`src/rtl/rst_seq_ctrl.sv`:
```
// Reset sequencer: holds every downstream reset for a minimum time, waits for
// clock lock, then releases stages one by one (bit 0 first) with a fixed gap.
module rst_seq_ctrl #(
    parameter int NUM_STAGES        = 4,
    parameter int MIN_ASSERT_CYCLES = 16,
    parameter int STAGE_GAP_CYCLES  = 8,
    parameter int CNT_W             = 8,
    localparam int IDX_W            = $clog2(NUM_STAGES + 1)
) (
    input  logic                  clk,
    input  logic                  rst,
    input  logic                  rst_req_sync,
    input  logic                  locked,
    input  logic                  sw_rst,
    output logic [NUM_STAGES-1:0] rst_out,
    output logic                  rst_done,
    output logic [IDX_W-1:0]      stage_idx
);

    typedef enum logic [1:0] {
        HOLD      = 2'd0,
        WAIT_LOCK = 2'd1,
        RELEASE   = 2'd2,
        RUN       = 2'd3
    } state_t;

    localparam logic [NUM_STAGES-1:0] ALL_ON   = {NUM_STAGES{1'b1}};
    localparam logic [NUM_STAGES-1:0] ALL_OFF  = {NUM_STAGES{1'b0}};
    localparam logic [CNT_W-1:0]      HOLD_END = CNT_W'(MIN_ASSERT_CYCLES - 1);
    localparam logic [CNT_W-1:0]      GAP_END  = CNT_W'(STAGE_GAP_CYCLES - 1);
    localparam logic [IDX_W-1:0]      LAST_IDX = IDX_W'(NUM_STAGES - 1);

    state_t                  state_r, state_nxt_s;
    logic [CNT_W-1:0]        cnt_r, cnt_nxt_s;
    logic [NUM_STAGES-1:0]   rst_out_r, rst_out_nxt_s;
    logic                    rst_done_r, rst_done_nxt_s;
    logic [IDX_W-1:0]        stage_idx_r, stage_idx_nxt_s;
    logic                    abort_s;

    // Lock loss only counts as a reset cause once stages may be out of reset.
    assign abort_s = rst_req_sync | sw_rst |
                     (~locked & ((state_r == RELEASE) | (state_r == RUN)));

    // Next-state and next-output logic; abort outranks every transition.
    always_comb begin
        state_nxt_s     = state_r;
        cnt_nxt_s       = cnt_r;
        rst_out_nxt_s   = rst_out_r;
        rst_done_nxt_s  = rst_done_r;
        stage_idx_nxt_s = stage_idx_r;
        if (abort_s) begin
            state_nxt_s     = HOLD;
            cnt_nxt_s       = {CNT_W{1'b0}};
            rst_out_nxt_s   = ALL_ON;
            rst_done_nxt_s  = 1'b0;
            stage_idx_nxt_s = {IDX_W{1'b0}};
        end else begin
            case (state_r)
                HOLD: begin
                    rst_out_nxt_s   = ALL_ON;
                    rst_done_nxt_s  = 1'b0;
                    stage_idx_nxt_s = {IDX_W{1'b0}};
                    if (cnt_r == HOLD_END) begin
                        cnt_nxt_s   = {CNT_W{1'b0}};
                        state_nxt_s = WAIT_LOCK;
                    end else begin
                        cnt_nxt_s = cnt_r + CNT_W'(1);
                    end
                end
                WAIT_LOCK: begin
                    if (locked) begin
                        cnt_nxt_s   = {CNT_W{1'b0}};
                        state_nxt_s = RELEASE;
                    end else begin
                        state_nxt_s = WAIT_LOCK;
                    end
                end
                RELEASE: begin
                    if (cnt_r == GAP_END) begin
                        // Shifting zeros in from the LSB keeps release order thermometer-style.
                        cnt_nxt_s       = {CNT_W{1'b0}};
                        rst_out_nxt_s   = rst_out_r << 1;
                        stage_idx_nxt_s = stage_idx_r + IDX_W'(1);
                        if (stage_idx_r == LAST_IDX) begin
                            rst_done_nxt_s = 1'b1;
                            state_nxt_s    = RUN;
                        end else begin
                            state_nxt_s = RELEASE;
                        end
                    end else begin
                        cnt_nxt_s = cnt_r + CNT_W'(1);
                    end
                end
                RUN: begin
                    rst_out_nxt_s   = ALL_OFF;
                    rst_done_nxt_s  = 1'b1;
                    stage_idx_nxt_s = IDX_W'(NUM_STAGES);
                end
                default: begin
                    state_nxt_s     = HOLD;
                    cnt_nxt_s       = {CNT_W{1'b0}};
                    rst_out_nxt_s   = ALL_ON;
                    rst_done_nxt_s  = 1'b0;
                    stage_idx_nxt_s = {IDX_W{1'b0}};
                end
            endcase
        end
    end

    // State and output registers with synchronous reset.
    always_ff @(posedge clk) begin
        if (rst) begin
            state_r     <= HOLD;
            cnt_r       <= {CNT_W{1'b0}};
            rst_out_r   <= ALL_ON;
            rst_done_r  <= 1'b0;
            stage_idx_r <= {IDX_W{1'b0}};
        end else begin
            state_r     <= state_nxt_s;
            cnt_r       <= cnt_nxt_s;
            rst_out_r   <= rst_out_nxt_s;
            rst_done_r  <= rst_done_nxt_s;
            stage_idx_r <= stage_idx_nxt_s;
        end
    end

    assign rst_out   = rst_out_r;
    assign rst_done  = rst_done_r;
    assign stage_idx = stage_idx_r;

endmodule

```
`config.mk`:
```
export PLATFORM = asap7
export DESIGN_NAME = rst_seq_ctrl
export DESIGN_NICKNAME = d
export VERILOG_FILES = /design/src/rtl/rst_seq_ctrl.sv
export SDC_FILE = /design/constraint.sdc
export NUM_CORES = 1
export LEC_CHECK = 0
export BUFFER_PORTS_ARGS = -buffer_cell BUFx2_ASAP7_75t_R
export CAP_MARGIN = 10
export CELL_PAD_IN_SITES_DETAIL_PLACEMENT = 1
export CELL_PAD_IN_SITES_GLOBAL_PLACEMENT = 1
export CORE_AREA = 1 1 10.5 6
export CORNER = BC
export DETAILED_ROUTE_END_ITERATION = 8
export DIE_AREA = 0 0 11.5 7
export PLACE_DENSITY_LB_ADDON = 0.08
export RECOVER_POWER = 50
export SLEW_MARGIN = 20
export SYNTH_ARGS = -nofsm -noshare
export SYNTH_HDL_FRONTEND = slang
export SYNTH_SLANG_ARGS = --single-unit
```
`constraint.sdc`:
```
# times in ps, capacitances in fF
create_clock -name clk -period 240 [get_ports clk]
set_input_delay 72 -clock clk [delete_from_list [all_inputs] [get_ports clk]]
set_output_delay 72 -clock clk [all_outputs]
set_load 10 [all_outputs]
```
Word level (Yosys, flattened, before mapping)
Index checks and enable logic that the tools add are counted.
{"block": "word_totals", "reg_bits": 18, "out_inout_bits": 8, "elab_cells": 46}
{"block": "op_classes", "add_sub_neg": 2, "eq_ne": 10, "muxes": 16, "n_bitwise": 5, "reduce_logical": 8}
{"cell": "8-bit two-way mux", "count": 3}
{"cell": "8-bit case mux with 3 select lines", "count": 1}
{"cell": "4-bit case mux with 3 select lines", "count": 1}
{"cell": "3-bit case mux with 3 select lines", "count": 1}
{"cell": "8-bit by 1-bit adder with 8-bit output, second input constant", "count": 1}
{"cell": "8-bit by 3-bit == test with 1-bit output, second input constant", "count": 1}
{"cell": "8-bit by 4-bit == test with 1-bit output, second input constant", "count": 1}
{"cell": "2-bit two-way mux", "count": 3}
{"cell": "2-bit case mux with 3 select lines", "count": 1}
{"cell": "3-bit AND reduction", "count": 2}
{"cell": "3-bit nonzero test", "count": 2}
{"cell": "2-bit == test, second input constant", "count": 2}
{"cell": "4-bit two-way mux", "count": 1}
{"cell": "2-bit by 1-bit != test with 1-bit output, second input constant", "count": 2}
{"cell": "2-bit != test, second input constant", "count": 2}
{"cell": "2-bit AND reduction", "count": 2}
{"cell": "3-bit by 1-bit adder with 3-bit output, second input constant", "count": 1}
{"cell": "3-bit by 2-bit == test with 1-bit output, second input constant", "count": 1}
{"cell": "1-bit two-way mux", "count": 3}
{"cell": "3-bit two-way mux", "count": 1}
{"cell": "1-bit bitwise OR", "count": 3}
{"cell": "1-bit case mux with 3 select lines", "count": 1}
{"cell": "2-bit by 1-bit == test with 1-bit output, second input constant", "count": 1}
{"cell": "2-bit logical NOT", "count": 1}
{"cell": "3 further kinds", "count": 3}

Depth between registers and ports, before layout
Gate-level depths: netlist of run 1.
{"block": "depth", "ltp_word": 5, "depth_mapped": 6}

Worst setup path after synthesis of run 1
No wires, ideal clock.
{"block": "synth_timing", "path_kind": "input to register", "start": "input port rst", "end": "register state_r[0]", "arrival_ps": 177.2, "required_ps": 225.8, "slack_ps": 48.6, "path_stages": 5, "path_cell_list": "OR3x1 -> OR2x2 -> BUFx2 -> AO221x1 -> OAI22x1"}
{"block": "synth_via", "elab_chain_len": 1}
{"element": "start: declaration", "line": "11", "text": "input logic rst,"}
{"element": "2-bit OR reduction (no line)"}
{"element": "end signal: assignment", "line": "119", "text": "state_r <= state_nxt_s;"}
{"element": "end: declaration", "line": "33", "text": "state_t state_r, state_nxt_s;"}
Every way passes these cells.
A chain may end at the register's enable or synchronous reset.

Worst setup path in the final report of run 1
{"block": "layout_timing", "start": "register stage_idx_r[0] (netlist: stage_idx[0])", "end": "output port stage_idx[0]"}
{"element": "start: declaration", "line": "37", "text": "logic [IDX_W-1:0] stage_idx_r, stage_idx_nxt_s;"}
{"element": "start signal: assignment", "line": "117", "text": "stage_idx_r <= {IDX_W{1'b0}};"}
{"element": "start signal: assignment", "line": "123", "text": "stage_idx_r <= stage_idx_nxt_s;"}
{"element": "end: declaration", "line": "17", "text": "output logic [IDX_W-1:0] stage_idx"}
No word-level cell between the ends.

==> results of run 1 <==
## critical path: stages, from the launching register on
cell      delay [ps]
DFFHQNx1          48
INVx1             15
BUFx2             28
## metrics by stage
step	power, mW	cells
2_1_floorplan	0.1231	117
3_3_place_gp	0.1249	160
3_5_place_dp	0.1249	160
4_1_cts	0.1745	163
5_1_grt	0.1771	163
6_report	0.1728	163
## cells in the final DEF, fill, tap and decap left out, types with 4 or more instances in the layout
cell,count
OAI21x1,4
AND2x2,4
AO21x1,9
DFFHQNx1,18
AND3x1,7
OA21x2,4
BUFx2,16
INVx1,12
NAND2x1,6
OR3x1,10
NOR2x1,4
## metal layers
metal | track usage | part of all wire | vias to the layer above
M6 | 0 | 0 | 0
M3 | 0.07561 | 0.36 | 54
M7 | 0 | 0 | -
M2 | 0.1398 | 0.53 | 587
M1 | - | - | 439
M4 | 0.02548 | 0.085 | 7
M5 | 0.006926 | 0.013 | 0
## cells by family after synthesis
group	count (synthesis)
flops	18
compound gates	32
buf+inv	19
xor+xnor	4
simple gates	44
## sequential cells by signal, indices dropped and copies added, names as in the netlist
| register | count |
|---|---|
| stage_idx | 3 |
| state_r | 2 |
| cnt_r | 8 |
| rst_done | 1 |
| rst_out | 4 |
## where the power goes
group / leakage (nW) / switching (mW) / internal, mW / total [mW]
clock network: 0.130 / 0.0355 / 0.0171 / 0.0526
logic: 7.40 / 0.00407 / 0.00296 / 0.00703
registers: 2.80 / 0.000729 / 0.112 / 0.113
total: 10.3 / 0.0403 / 0.133 / 0.173
## worst max-delay path by stage
stage	startpoint	end	slack, ps
2_1_floorplan	rst	state_r[0]	49
3_3_place_gp	locked	cnt_r[7]	36
3_5_place_dp	locked	cnt_r[7]	34
4_1_cts	stage_idx[0]	stage_idx[0]	42
5_1_grt	stage_idx[0]	stage_idx[0]	38
6_report	stage_idx[0]	stage_idx[0]	43
## layout make-up
class	count	area (um^2)
clock buffers	3	0.2187
fillers	273	29.00
inverters	12	0.5249
multi-input cells	80	8.850
flip-flops and latches	18	5.249
well taps	36	1.050
repair buffers	14	1.035
==> key figures, run 1 <==
CTS
  • Clk pin slew, worst setup/hold paths: 23 ps
  • Clk Latency, worst-skew pair: ~33 ps
  • CTS Buf Count: 3
  • Clock H-tree levels: 1
  • CTS Buffer Depth: 2
  • CTS sink cnt: 18
  • CTS tree: done
  • Post-CTS setup buffer count: 0
  • Post_cts resized: 0
  • CTS Hold Buffers Added: 0
  • Root buf cell: BUFx2

Floorplanning
  • Initial Util: 0.3321
  • IO Pins: 13
  • Horiz. Die Dim: 11.50 um
  • Core area: roughly 46 um^2
  • Full die area: between 80 and 90 um^2
  • Site Rows: 18
  • Die height: about 7 um

Hold path
  • Hold Crit Class: flop to flop
  • Hold depth: 1
  • Hold Path End: rst_done
  • Min-delay src: rst_done

Global route
  • First-pass GRT wire length: a little over 500 um
  • Largest net degree at the start of global routing: 16
  • Grt total ovfl: 0
  • All-Layer GR Usage: 0.05045
  • Vias in the first global route: approximately 1100

Placement
  • DPL Wire Length: about 240 um
  • Buffers on Ports: 12
  • Routability cong.: ~0.5
  • Pre-CTS setup slack: approximately 34 ps
  • DP Area: ~17 um^2

Synthesis
  • Largest family of logic cells by synthesized area: simple AND/OR/NAND/NOR gates
  • Average cell area after synthesis: 0.1304 um^2
  • Adder-cell share of the synthesized area: 0
  • Seq cells post-synth: 18
  • Syn Nets: between 100 and 150
  • Area share of the largest cell type after synthesis: 0.3442
  • Async S/R FF share, synth: 0
  • Yosys cell types: 32
  • Area leader, netlist: DFFHQNx1
  • Register area share after synthesis: 0.3442
  • Post-synthesis compound-gate area fraction: 0.2639
  • Most frequent cell after synthesis: DFFHQNx1
  • XOR/XNOR share of the synthesized area: 0.04207
  • Commonest cells in the netlist: DFFHQNx1 (18), INVx1 (12), OR3x1 (10), AO21x1 (9), AND3x1 (7)
  • Mapped Area: ~15 um^2
  • Most used DFF post-synth: DFFHQNx1
  • Yosys warns: 1
  • Simple-gate area share of the yosys netlist: 0.2744
  • Post-Synthesis Cells: between 100 and 150
  • Top cells by area, synth: DFFHQNx1 (34%), OR3x1 (5.7%), AO21x1 (5.2%)

STA
  • RSZ-0062 raised after global routing: false
  • Max Freq: between 5000 and 6000 MHz
  • Crit share post-route: 0.8200
  • TNS Setup: 0 ps
  • Count of final setup violators: 0
  • Fin. Hold Viols: 0
  • Worst-Margin Slew: 64.66 ps
  • Worst setup margin: ~43 ps
  • WHS: 43.73 ps
  • Clk_skew: between 2 and 2.5 ps
  • Slew Viols, Final: 0
  • Max_slew headroom: 0.7979
  • Post-layout min period: 196.8 ps

Power and ir drop
  • Power Density: between 10000 and 15000 mW/mm^2
  • Static leakage: between 10 and 15 nW
  • Worst vdd ir: around 2600 uV

Critical path
  • Startpoint class of the critical path: flop
  • CP Capture Type: primary output
  • Crit Path Class: flop to primary output
  • CP max FO: 4
  • R2R Path End: cnt_r[6]
  • Flop-to-flop setup slack: ~54 ps
  • CP Data Arrival Time: roughly 120 ps
  • Worst-case reg-to-reg path depth: 4
  • Req. time, crit path: 168 ps
  • Worst r2r src: cnt_r[0]

Detailed routing
  • DRC: 0
  • Routed length on M2: between 150 and 200 um
  • Routed length per instance: about 2 um
  • Initial DRC Count: 23
  • Routed Antenna Nets: 0
  • M3 WL post-DR: between 100 and 150 um
  • Vias per inst: approximately 6.7
  • M4 wire length: approximately 27 um
  • Iteration count of the initial detailed-routing pass: 4
  • Vias: approximately 1100
  • Total wire length: 319 um

Layout
  • Diodes inserted: 0
  • Nets: between 100 and 150
  • Fin area: between 15 and 20 um^2
  • Core Util, Final: 0.3686
  • Area growth, synth to finish: 10.99%
  • Share of cells above drive strength 1: 0.3150

Flow run
  • Max cap viols: 0

Run status
  • Run status: completed
Note: power is estimated with default switching activity, not from simulation.
==> run 2: changes to the inputs <==
Settings changed: ABC_AREA from default to 1, CORE_AREA 1 1 10.5 6 to 1 1 10.6 6.1, DIE_AREA 0 0 11.5 7 to 0 0 11.6 7.1.
Clock period 240 ps to 205 ps, I/O delays scaled along.
==> run 2 against run 1 <==
Against the previous run: die area is 2.3% higher; flip-flop and latch count did not move; synthesized area is 2.8% higher; design area rose by 5.3%; first-iteration DRC count grew 8.7%; highest routed layer unchanged.
==> key figures, run 2 <==
Layout
  • Final std cells w/o fill: 177 (+8.6%)
  • Commonest non-fill, non-tap cell in the layout: INVx1
  • Share of cells above drive strength 1: 0.2908 (-0.02418)
  • Nets: 147 (+9.7%)
  • Most frequent cells in the layout: INVx1 (19), DFFHQNx1 (18), NAND2x1 (16)
  • Area growth, synth to finish: 13.67%
  • Fillers: 292 (+7.0%)
  • Largest Register: cnt_r
  • Diodes inserted: 0 (unchanged)
  • Largest register FFs: 8 (unchanged)
  • Fin area: 17.82 um^2 (+5.3%)

STA
  • Crit share post-route: 0.9360
  • TNS Setup: 0 ps (unchanged)
  • Slew Viols, Final: 0 (unchanged)
  • Clk_skew: 2.782 ps (+0.6277 ps)
  • Fin. Hold Viols: 0 (unchanged)
  • Worst-Margin Slew: 54.16 ps (-10.50 ps)
  • Post-layout min period: ~190 ps
  • Count of final setup violators: 0 (unchanged)
  • Max_slew headroom: 0.8308 (+0.03282)
  • Max Freq: about 5200 MHz
  • RSZ-0062 raised after global routing: false
  • Worst setup margin: 13.12 ps (-30.07 ps)

CTS
  • CTS Hold Buffers Added: 0 (unchanged)
  • Clock H-tree levels: 1 (unchanged)
  • Clk pin slew, worst setup/hold paths: 25 ps (+3 ps)
  • CTS Buffer Depth: 2 (unchanged)
  • CTS sink cnt: 18 (unchanged)
  • Clk Latency, worst-skew pair: 35 ps (+2 ps)
  • Post-CTS setup buffer count: 0 (unchanged)
  • Root buf cell: BUFx2
  • Post_cts resized: 0 (unchanged)
  • CTS Buf Count: 3 (unchanged)
  • CTS tree: done

Floorplanning
  • IO Pins: 13 (unchanged)
  • Full die area: 82.36 um^2 (+2.3%)
  • Horiz. Die Dim: 11.60 um (+0.87%)
  • Core area: 46.45 um^2 (+1.1%)
  • Die height: 7.100 um (+1.4%)
  • Initial Util: 0.3374 (+0.005353)
  • Site Rows: 18 (unchanged)

Critical path
  • CP Capture Type: primary output
  • R2R Path End: cnt_r[4]
  • Worst r2r src: state_r[1]
  • Worst Setup EP: stage_idx[0]
  • Startpoint class of the critical path: flop
  • Crit-path max cell delay: 48 ps (about the same)
  • CP Cell Sequence: INVx1, BUFx2
  • Largest delay contributor family on the critical path: flip-flops
  • Req. time, crit path: 144 ps (-25 ps)
  • Worst-case reg-to-reg path depth: 7 (+3)
  • CP Data Arrival Time: 130 ps (+6 ps)
  • CP max FO: 3 (-1)
  • WP buf/inv: 2 (unchanged)
  • Slowest-stage cell, CP: DFFHQNx1
  • Path length in cells of the critical path: 2 (unchanged)
  • Crit. Startpoint: stage_idx[0]
  • Flop-to-flop setup slack: 18 ps (-36 ps)
  • Crit Path Class: flop to primary output

Synthesis
  • Yosys cell types: 22 (-31%)
  • Most used DFF post-synth: DFFHQNx1
  • Post-Synthesis Cells: 124 (+6.0%)
  • Yosys warns: 1 (unchanged)
  • Area leader, netlist: DFFHQNx1
  • Syn Nets: 129 (+5.7%)
  • Area share of the largest cell type after synthesis: 0.3349 (-0.009285)
  • Seq cells post-synth: 18 (unchanged)
  • Commonest cells in the netlist: DFFHQNx1 (18), INVx1 (17), NAND2x1 (15), NOR2x1 (14)
  • Mapped Area: 15.67 um^2 (+2.8%)
  • Top cells by area, synth: DFFHQNx1 (33%), NAND2x1 (8.4%), NOR2x1 (7.8%)
  • Async S/R FF share, synth: 0 (unchanged)
  • Most frequent cell after synthesis: DFFHQNx1
  • Register area share after synthesis: 0.3349 (-0.009285)
  • Average cell area after synthesis: 0.1264 um^2 (-3.0%)

Run status
  • Run status: completed

Flow run
  • Max cap viols: 0 (unchanged)

Global route
  • All-Layer GR Usage: 0.04534 (-0.005109)
  • Vias in the first global route: 947 (-10%)
  • Largest net degree at the start of global routing: 11 (-5)
  • Grt total ovfl: 0 (unchanged)
  • First-pass GRT wire length: 454 um (-12%)

Power and ir drop
  • Static leakage: 11.38 nW (+10%)
  • Power Density: 12170 mW/mm^2 (+19%)
  • Worst vdd ir: 2178 uV (-16%)
  • Total Power: 0.2169 mW (+26%)

Detailed routing
  • Initial DRC Count: 25 (+8.7%)
  • Vias: 953 (-12%)
  • Vias per inst: 5.384 (-19%)
  • Routed length per instance: 1.514 um (-23%)
  • Total wire length: 268 um (-16%)
  • Iteration count of the initial detailed-routing pass: 2 (-2)
  • DRC: 0 (unchanged)
  • Routed Antenna Nets: 0 (unchanged)

Placement
  • DP Area: 17.63 um^2 (+5.4%)
  • Routability cong.: 0.4890 (-3.2%)
  • Pre-CTS setup slack: 18.64 ps (-15.69 ps)
  • Dpl cells: 173 (+8.1%)
  • Buffers on Ports: 12 (unchanged)
  • DPL Wire Length: 217.1 um (-11%)

Hold path
  • Hold Crit Class: flop to flop
-- run 2: cell count changes in the layout (fill, tap and decap cells not counted), moves of 5 or more --
cell,before,now
NOR2x1,4,15
NAND2x1,6,16
OR3x1,10,0
AOI21x1,2,7
INVx1,12,19
-- run 2: power breakdown --
group | internal (mW) | leakage [nW] | switching (mW)
combinational | 0.00287 | 8.36 | 0.00410
clock | 0.0316 | 0.217 | 0.0463
sequential | 0.132 | 2.80 | 0.000288
total | 0.166 | 11.4 | 0.0507
-- run 2: how the worst min path moves through the flow --
stage	startpoint	to	slack [ps]	cells past startpoint
3_5_place_dp	rst_out[2]	rst_out[2]	35	1
4_1_cts	rst_out[2]	rst_out[2]	36	1
2_1_floorplan	rst_out[1]	rst_out[1]	34	1
3_3_place_gp	rst_out[3]	rst_out[3]	35	1
5_1_grt	rst_out[2]	rst_out[2]	37	1
6_report	rst_out[2]	rst_out[2]	36	1
-- run 2: per-layer routing --
layer / GRT usage / wire, um / up-vias
M1: - / - / 418
M2: 0.1194 / 149 / 508
M3: 0.06319 / 93 / 20
M4: 0.01990 / 15 / 7
M5: 0.02370 / 10 / 0
M6: 0 / 0 / 0
M7: 0 / 0 / -
-- run 2: layout make-up --
class / instances / area, um^2 / area share
flip-flops and latches: 18 / 5.249 / 0.2946
clock buffers: 4 / 0.3353 / 0.01882
multi-input cells: 83 / 9.069 / 0.5090
well taps: 36 / 1.050 / 0.05892
inverters: 22 / 1.064 / 0.05974
repair buffers: 14 / 1.050 / 0.05892
-- run 2: cell families (layout without fill, tap and decap cells) --
kind of cell / after synthesis / count (layout) / share of synthesized area
simple gates: 56 / 56 / 0.3823
buf+inv: 23 / 40 / 0.07907
compound gates: 22 / 22 / 0.1526
flops: 18 / 18 / 0.3349
xor+xnor: 5 / 5 / 0.05116
-- run 2: stage by stage --
step / hold WS [ps] / utilization
floorplan: 34.04 / -
global placement: 34.80 / 0.3795
detailed placement: 35.19 / 0.3795
CTS: 36.03 / 0.3867
global route: 37.09 / 0.3836
finish: 35.63 / 0.3836
==> run 3: changes to the inputs <==
Settings changed: BUFFER_PORTS_ARGS -buffer_cell BUFx2_ASAP7_75t_R to -buffer_cell BUFx3_ASAP7_75t_R.
==> run 3 against run 2 <==
Against the previous run: via count is 2.4% lower; flip-flop and latch count stayed put; non-clock buffer count is 2 lower; sequential share of layout area hardly changed; register-to-register slack better by 3 ps.
==> key figures, run 3 (synthesis results as in run 2) <==
Power and ir drop
  • Sw Ratio: 0.2290 (-0.004768)
  • Net switching power: 0.04953 mW (-2.3%)
  • Flop pwr share: 0.611 (+0.003)
  • Static leakage: 11.34 nW (-0.36%)
  • Int Power: 0.1668 mW (+0.36%)
  • Worst vdd ir: 3883 uV (+78%)
  • Clk pwr share: 0.354 (-0.005)
  • Power Density: 12130 mW/mm^2 (-0.34%)
  • Gate power share: 0.035 (+0.003)

Detailed routing
  • Routed length per instance: 1.497 um (-1.1%)
  • Routed Antenna Nets: 0 (unchanged)
  • DRC: 0 (unchanged)
  • Total wire length: 262 um (-2.2%)
  • Vias per inst: 5.314 (-1.3%)
  • Vias: 930 (-2.4%)
  • Initial DRC Count: 13 (-48%)
  • Iteration count of the initial detailed-routing pass: 2 (unchanged)

Layout
  • Most frequent cells in the layout: DFFHQNx1 (18), INVx1 (17), NAND2x1 (16)
  • FF+latch area: 5.249 um^2 (unchanged)
  • Largest register FFs: 8 (unchanged)
  • Area growth, synth to finish: 13.76% (about the same)
  • Fillers: 293 (+0.34%)
  • Largest Register: cnt_r
  • Commonest non-fill, non-tap cell in the layout: DFFHQNx1
  • Final std cells w/o fill: 175 (-1.1%)
  • Nets: 145 (-1.4%)
  • Area of the multi-input gates: 9.127 um^2 (+0.64%)
  • Diodes inserted: 0 (unchanged)
  • Share of cells above drive strength 1: 0.3022 (+0.01138)

Critical path
  • CP Capture Type: primary output
  • Flop-to-flop setup slack: 21 ps (+3 ps)
  • Crit. Startpoint: stage_idx[0]
  • Crit Path Class: flop to primary output
  • CP Data Arrival Time: 125 ps (-5 ps)
  • Worst r2r src: state_r[0]
  • Req. time, crit path: 144 ps (about the same)
  • CP max FO: 3 (unchanged)
  • Startpoint class of the critical path: flop

Placement
  • Routability cong.: 0.5121 (+4.7%)
  • Buffers on Ports: 12 (unchanged)
  • Pre-CTS setup slack: 20.93 ps (+2.286 ps)
  • Dpl cells: 171 (-1.2%)
  • DPL Wire Length: 216.3 um (-0.37%)

Floorplanning
  • Core area: 46.45 um^2 (unchanged)
  • Die height: 7.100 um (unchanged)
  • Initial Util: 0.3374 (unchanged)
  • IO Pins: 13 (unchanged)
  • Site Rows: 18 (unchanged)
  • Full die area: 82.36 um^2 (unchanged)
  • Horiz. Die Dim: 11.60 um (unchanged)

CTS
  • CTS Hold Buffers Added: 0 (unchanged)
  • Clock H-tree levels: 1 (unchanged)
  • Root buf cell: BUFx2
  • CTS sink cnt: 18 (unchanged)
  • CTS tree: done
  • Post_cts resized: 0 (unchanged)
  • CTS Buf Count: 3 (unchanged)
  • Clk Latency, worst-skew pair: 34 ps (about the same)
  • Post-CTS setup buffer count: 0 (unchanged)
  • CTS Buffer Depth: 2 (unchanged)
  • Clk pin slew, worst setup/hold paths: 25 ps (about the same)

Run status
  • Run status: completed

Global route
  • Grt total ovfl: 0 (unchanged)
  • GR Util M4: 0.02039 (+0.0004854)
  • All-Layer GR Usage: 0.04352 (-0.001820)
  • GR Util M2: 0.1134 (-0.005975)
  • Vias in the first global route: 952 (+0.53%)
  • Layer carrying the most global-route usage: M2
  • Largest net degree at the start of global routing: 11 (unchanged)
  • M3 Use GR: 0.06907 (+0.005887)
  • First-pass GRT wire length: 447 um (-1.5%)

Hold path
  • Hold Crit Class: flop to flop
  • Min-delay src: rst_out[2]

STA
  • TNS Setup: 0 ps (unchanged)
  • Slew Viols, Final: 0 (unchanged)
  • Count of final setup violators: 0 (unchanged)
  • Max Freq: 5352 MHz (+2.7%)
  • Worst setup margin: 18.15 ps (+5.028 ps)
  • Max_slew headroom: 0.7896 (-0.04111)
  • Crit share post-route: 0.9115 (-0.02453)
  • Fin. Hold Viols: 0 (unchanged)
  • Worst-Margin Slew: 67.31 ps (+13.15 ps)
  • RSZ-0062 raised after global routing: false
  • Clk_skew: 2.749 ps (-0.03310 ps)
  • Post-layout min period: 186.9 ps (-5.028 ps)

Flow run
  • Max cap viols: 0 (unchanged)
[run 3: changes by cell type in the layout (fill, tap and decap cells not counted), sizes merged]
cell  before  now
BUF       18   16
[run 3: path summary, 6_finish.rpt]
check | to | cells after the start
worst max register to register | stage_idx[1] | 7
worst max-delay path | stage_idx[0] | 2
worst min-delay path | rst_out[2] | 1
worst min register to register | rst_out[2] | 1
[run 3: cell type report]
| class | instances | share of cell area |
|---|---|---|
| Multi-Input combinational cell | 83 | 0.5119 |
| Sequential cell | 18 | 0.2944 |
| Inverter | 22 | 0.06132 |
| Tap cell | 36 | 0.05887 |
| Timing Repair Buffer | 12 | 0.05478 |
| Clock buffer | 4 | 0.01881 |
[run 3: per-stage QoR]
stage          area, um^2  utilization  total power, mW  hold WS, ps
6_report            17.83       0.3839           0.2163        35.78
5_1_grt             17.83       0.3839           0.2232        37.12
4_1_cts             17.96       0.3867           0.2192        35.86
3_5_place_dp        17.63       0.3795           0.1453        35.07
3_3_place_gp        17.63       0.3795           0.1453        34.81
2_1_floorplan       15.67            -           0.1417        34.04
[run 3: power groups by stage]
stage	logic, mW	clock network [mW]	registers (mW)
after CTS	0.00775	0.0793	0.132
after detailed placement	0.00774	0	0.138
final	0.00764	0.0766	0.132
after global placement	0.00773	0	0.138
after global routing	0.00804	0.0829	0.132
after floorplan	0.00413	0	0.138
[run 3: worst max-delay path, stage by stage, from the launching register on]
cell	delay, ps
DFFHQNx1	48
INVx1	18
BUFx3	24
[run 3: per-layer routing]
layer | up-vias | wire (um)
M1 | 414 | -
M2 | 491 | 147
M3 | 19 | 95
M4 | 6 | 14
M5 | 0 | 4
M6 | 0 | 0
M7 | - | 0
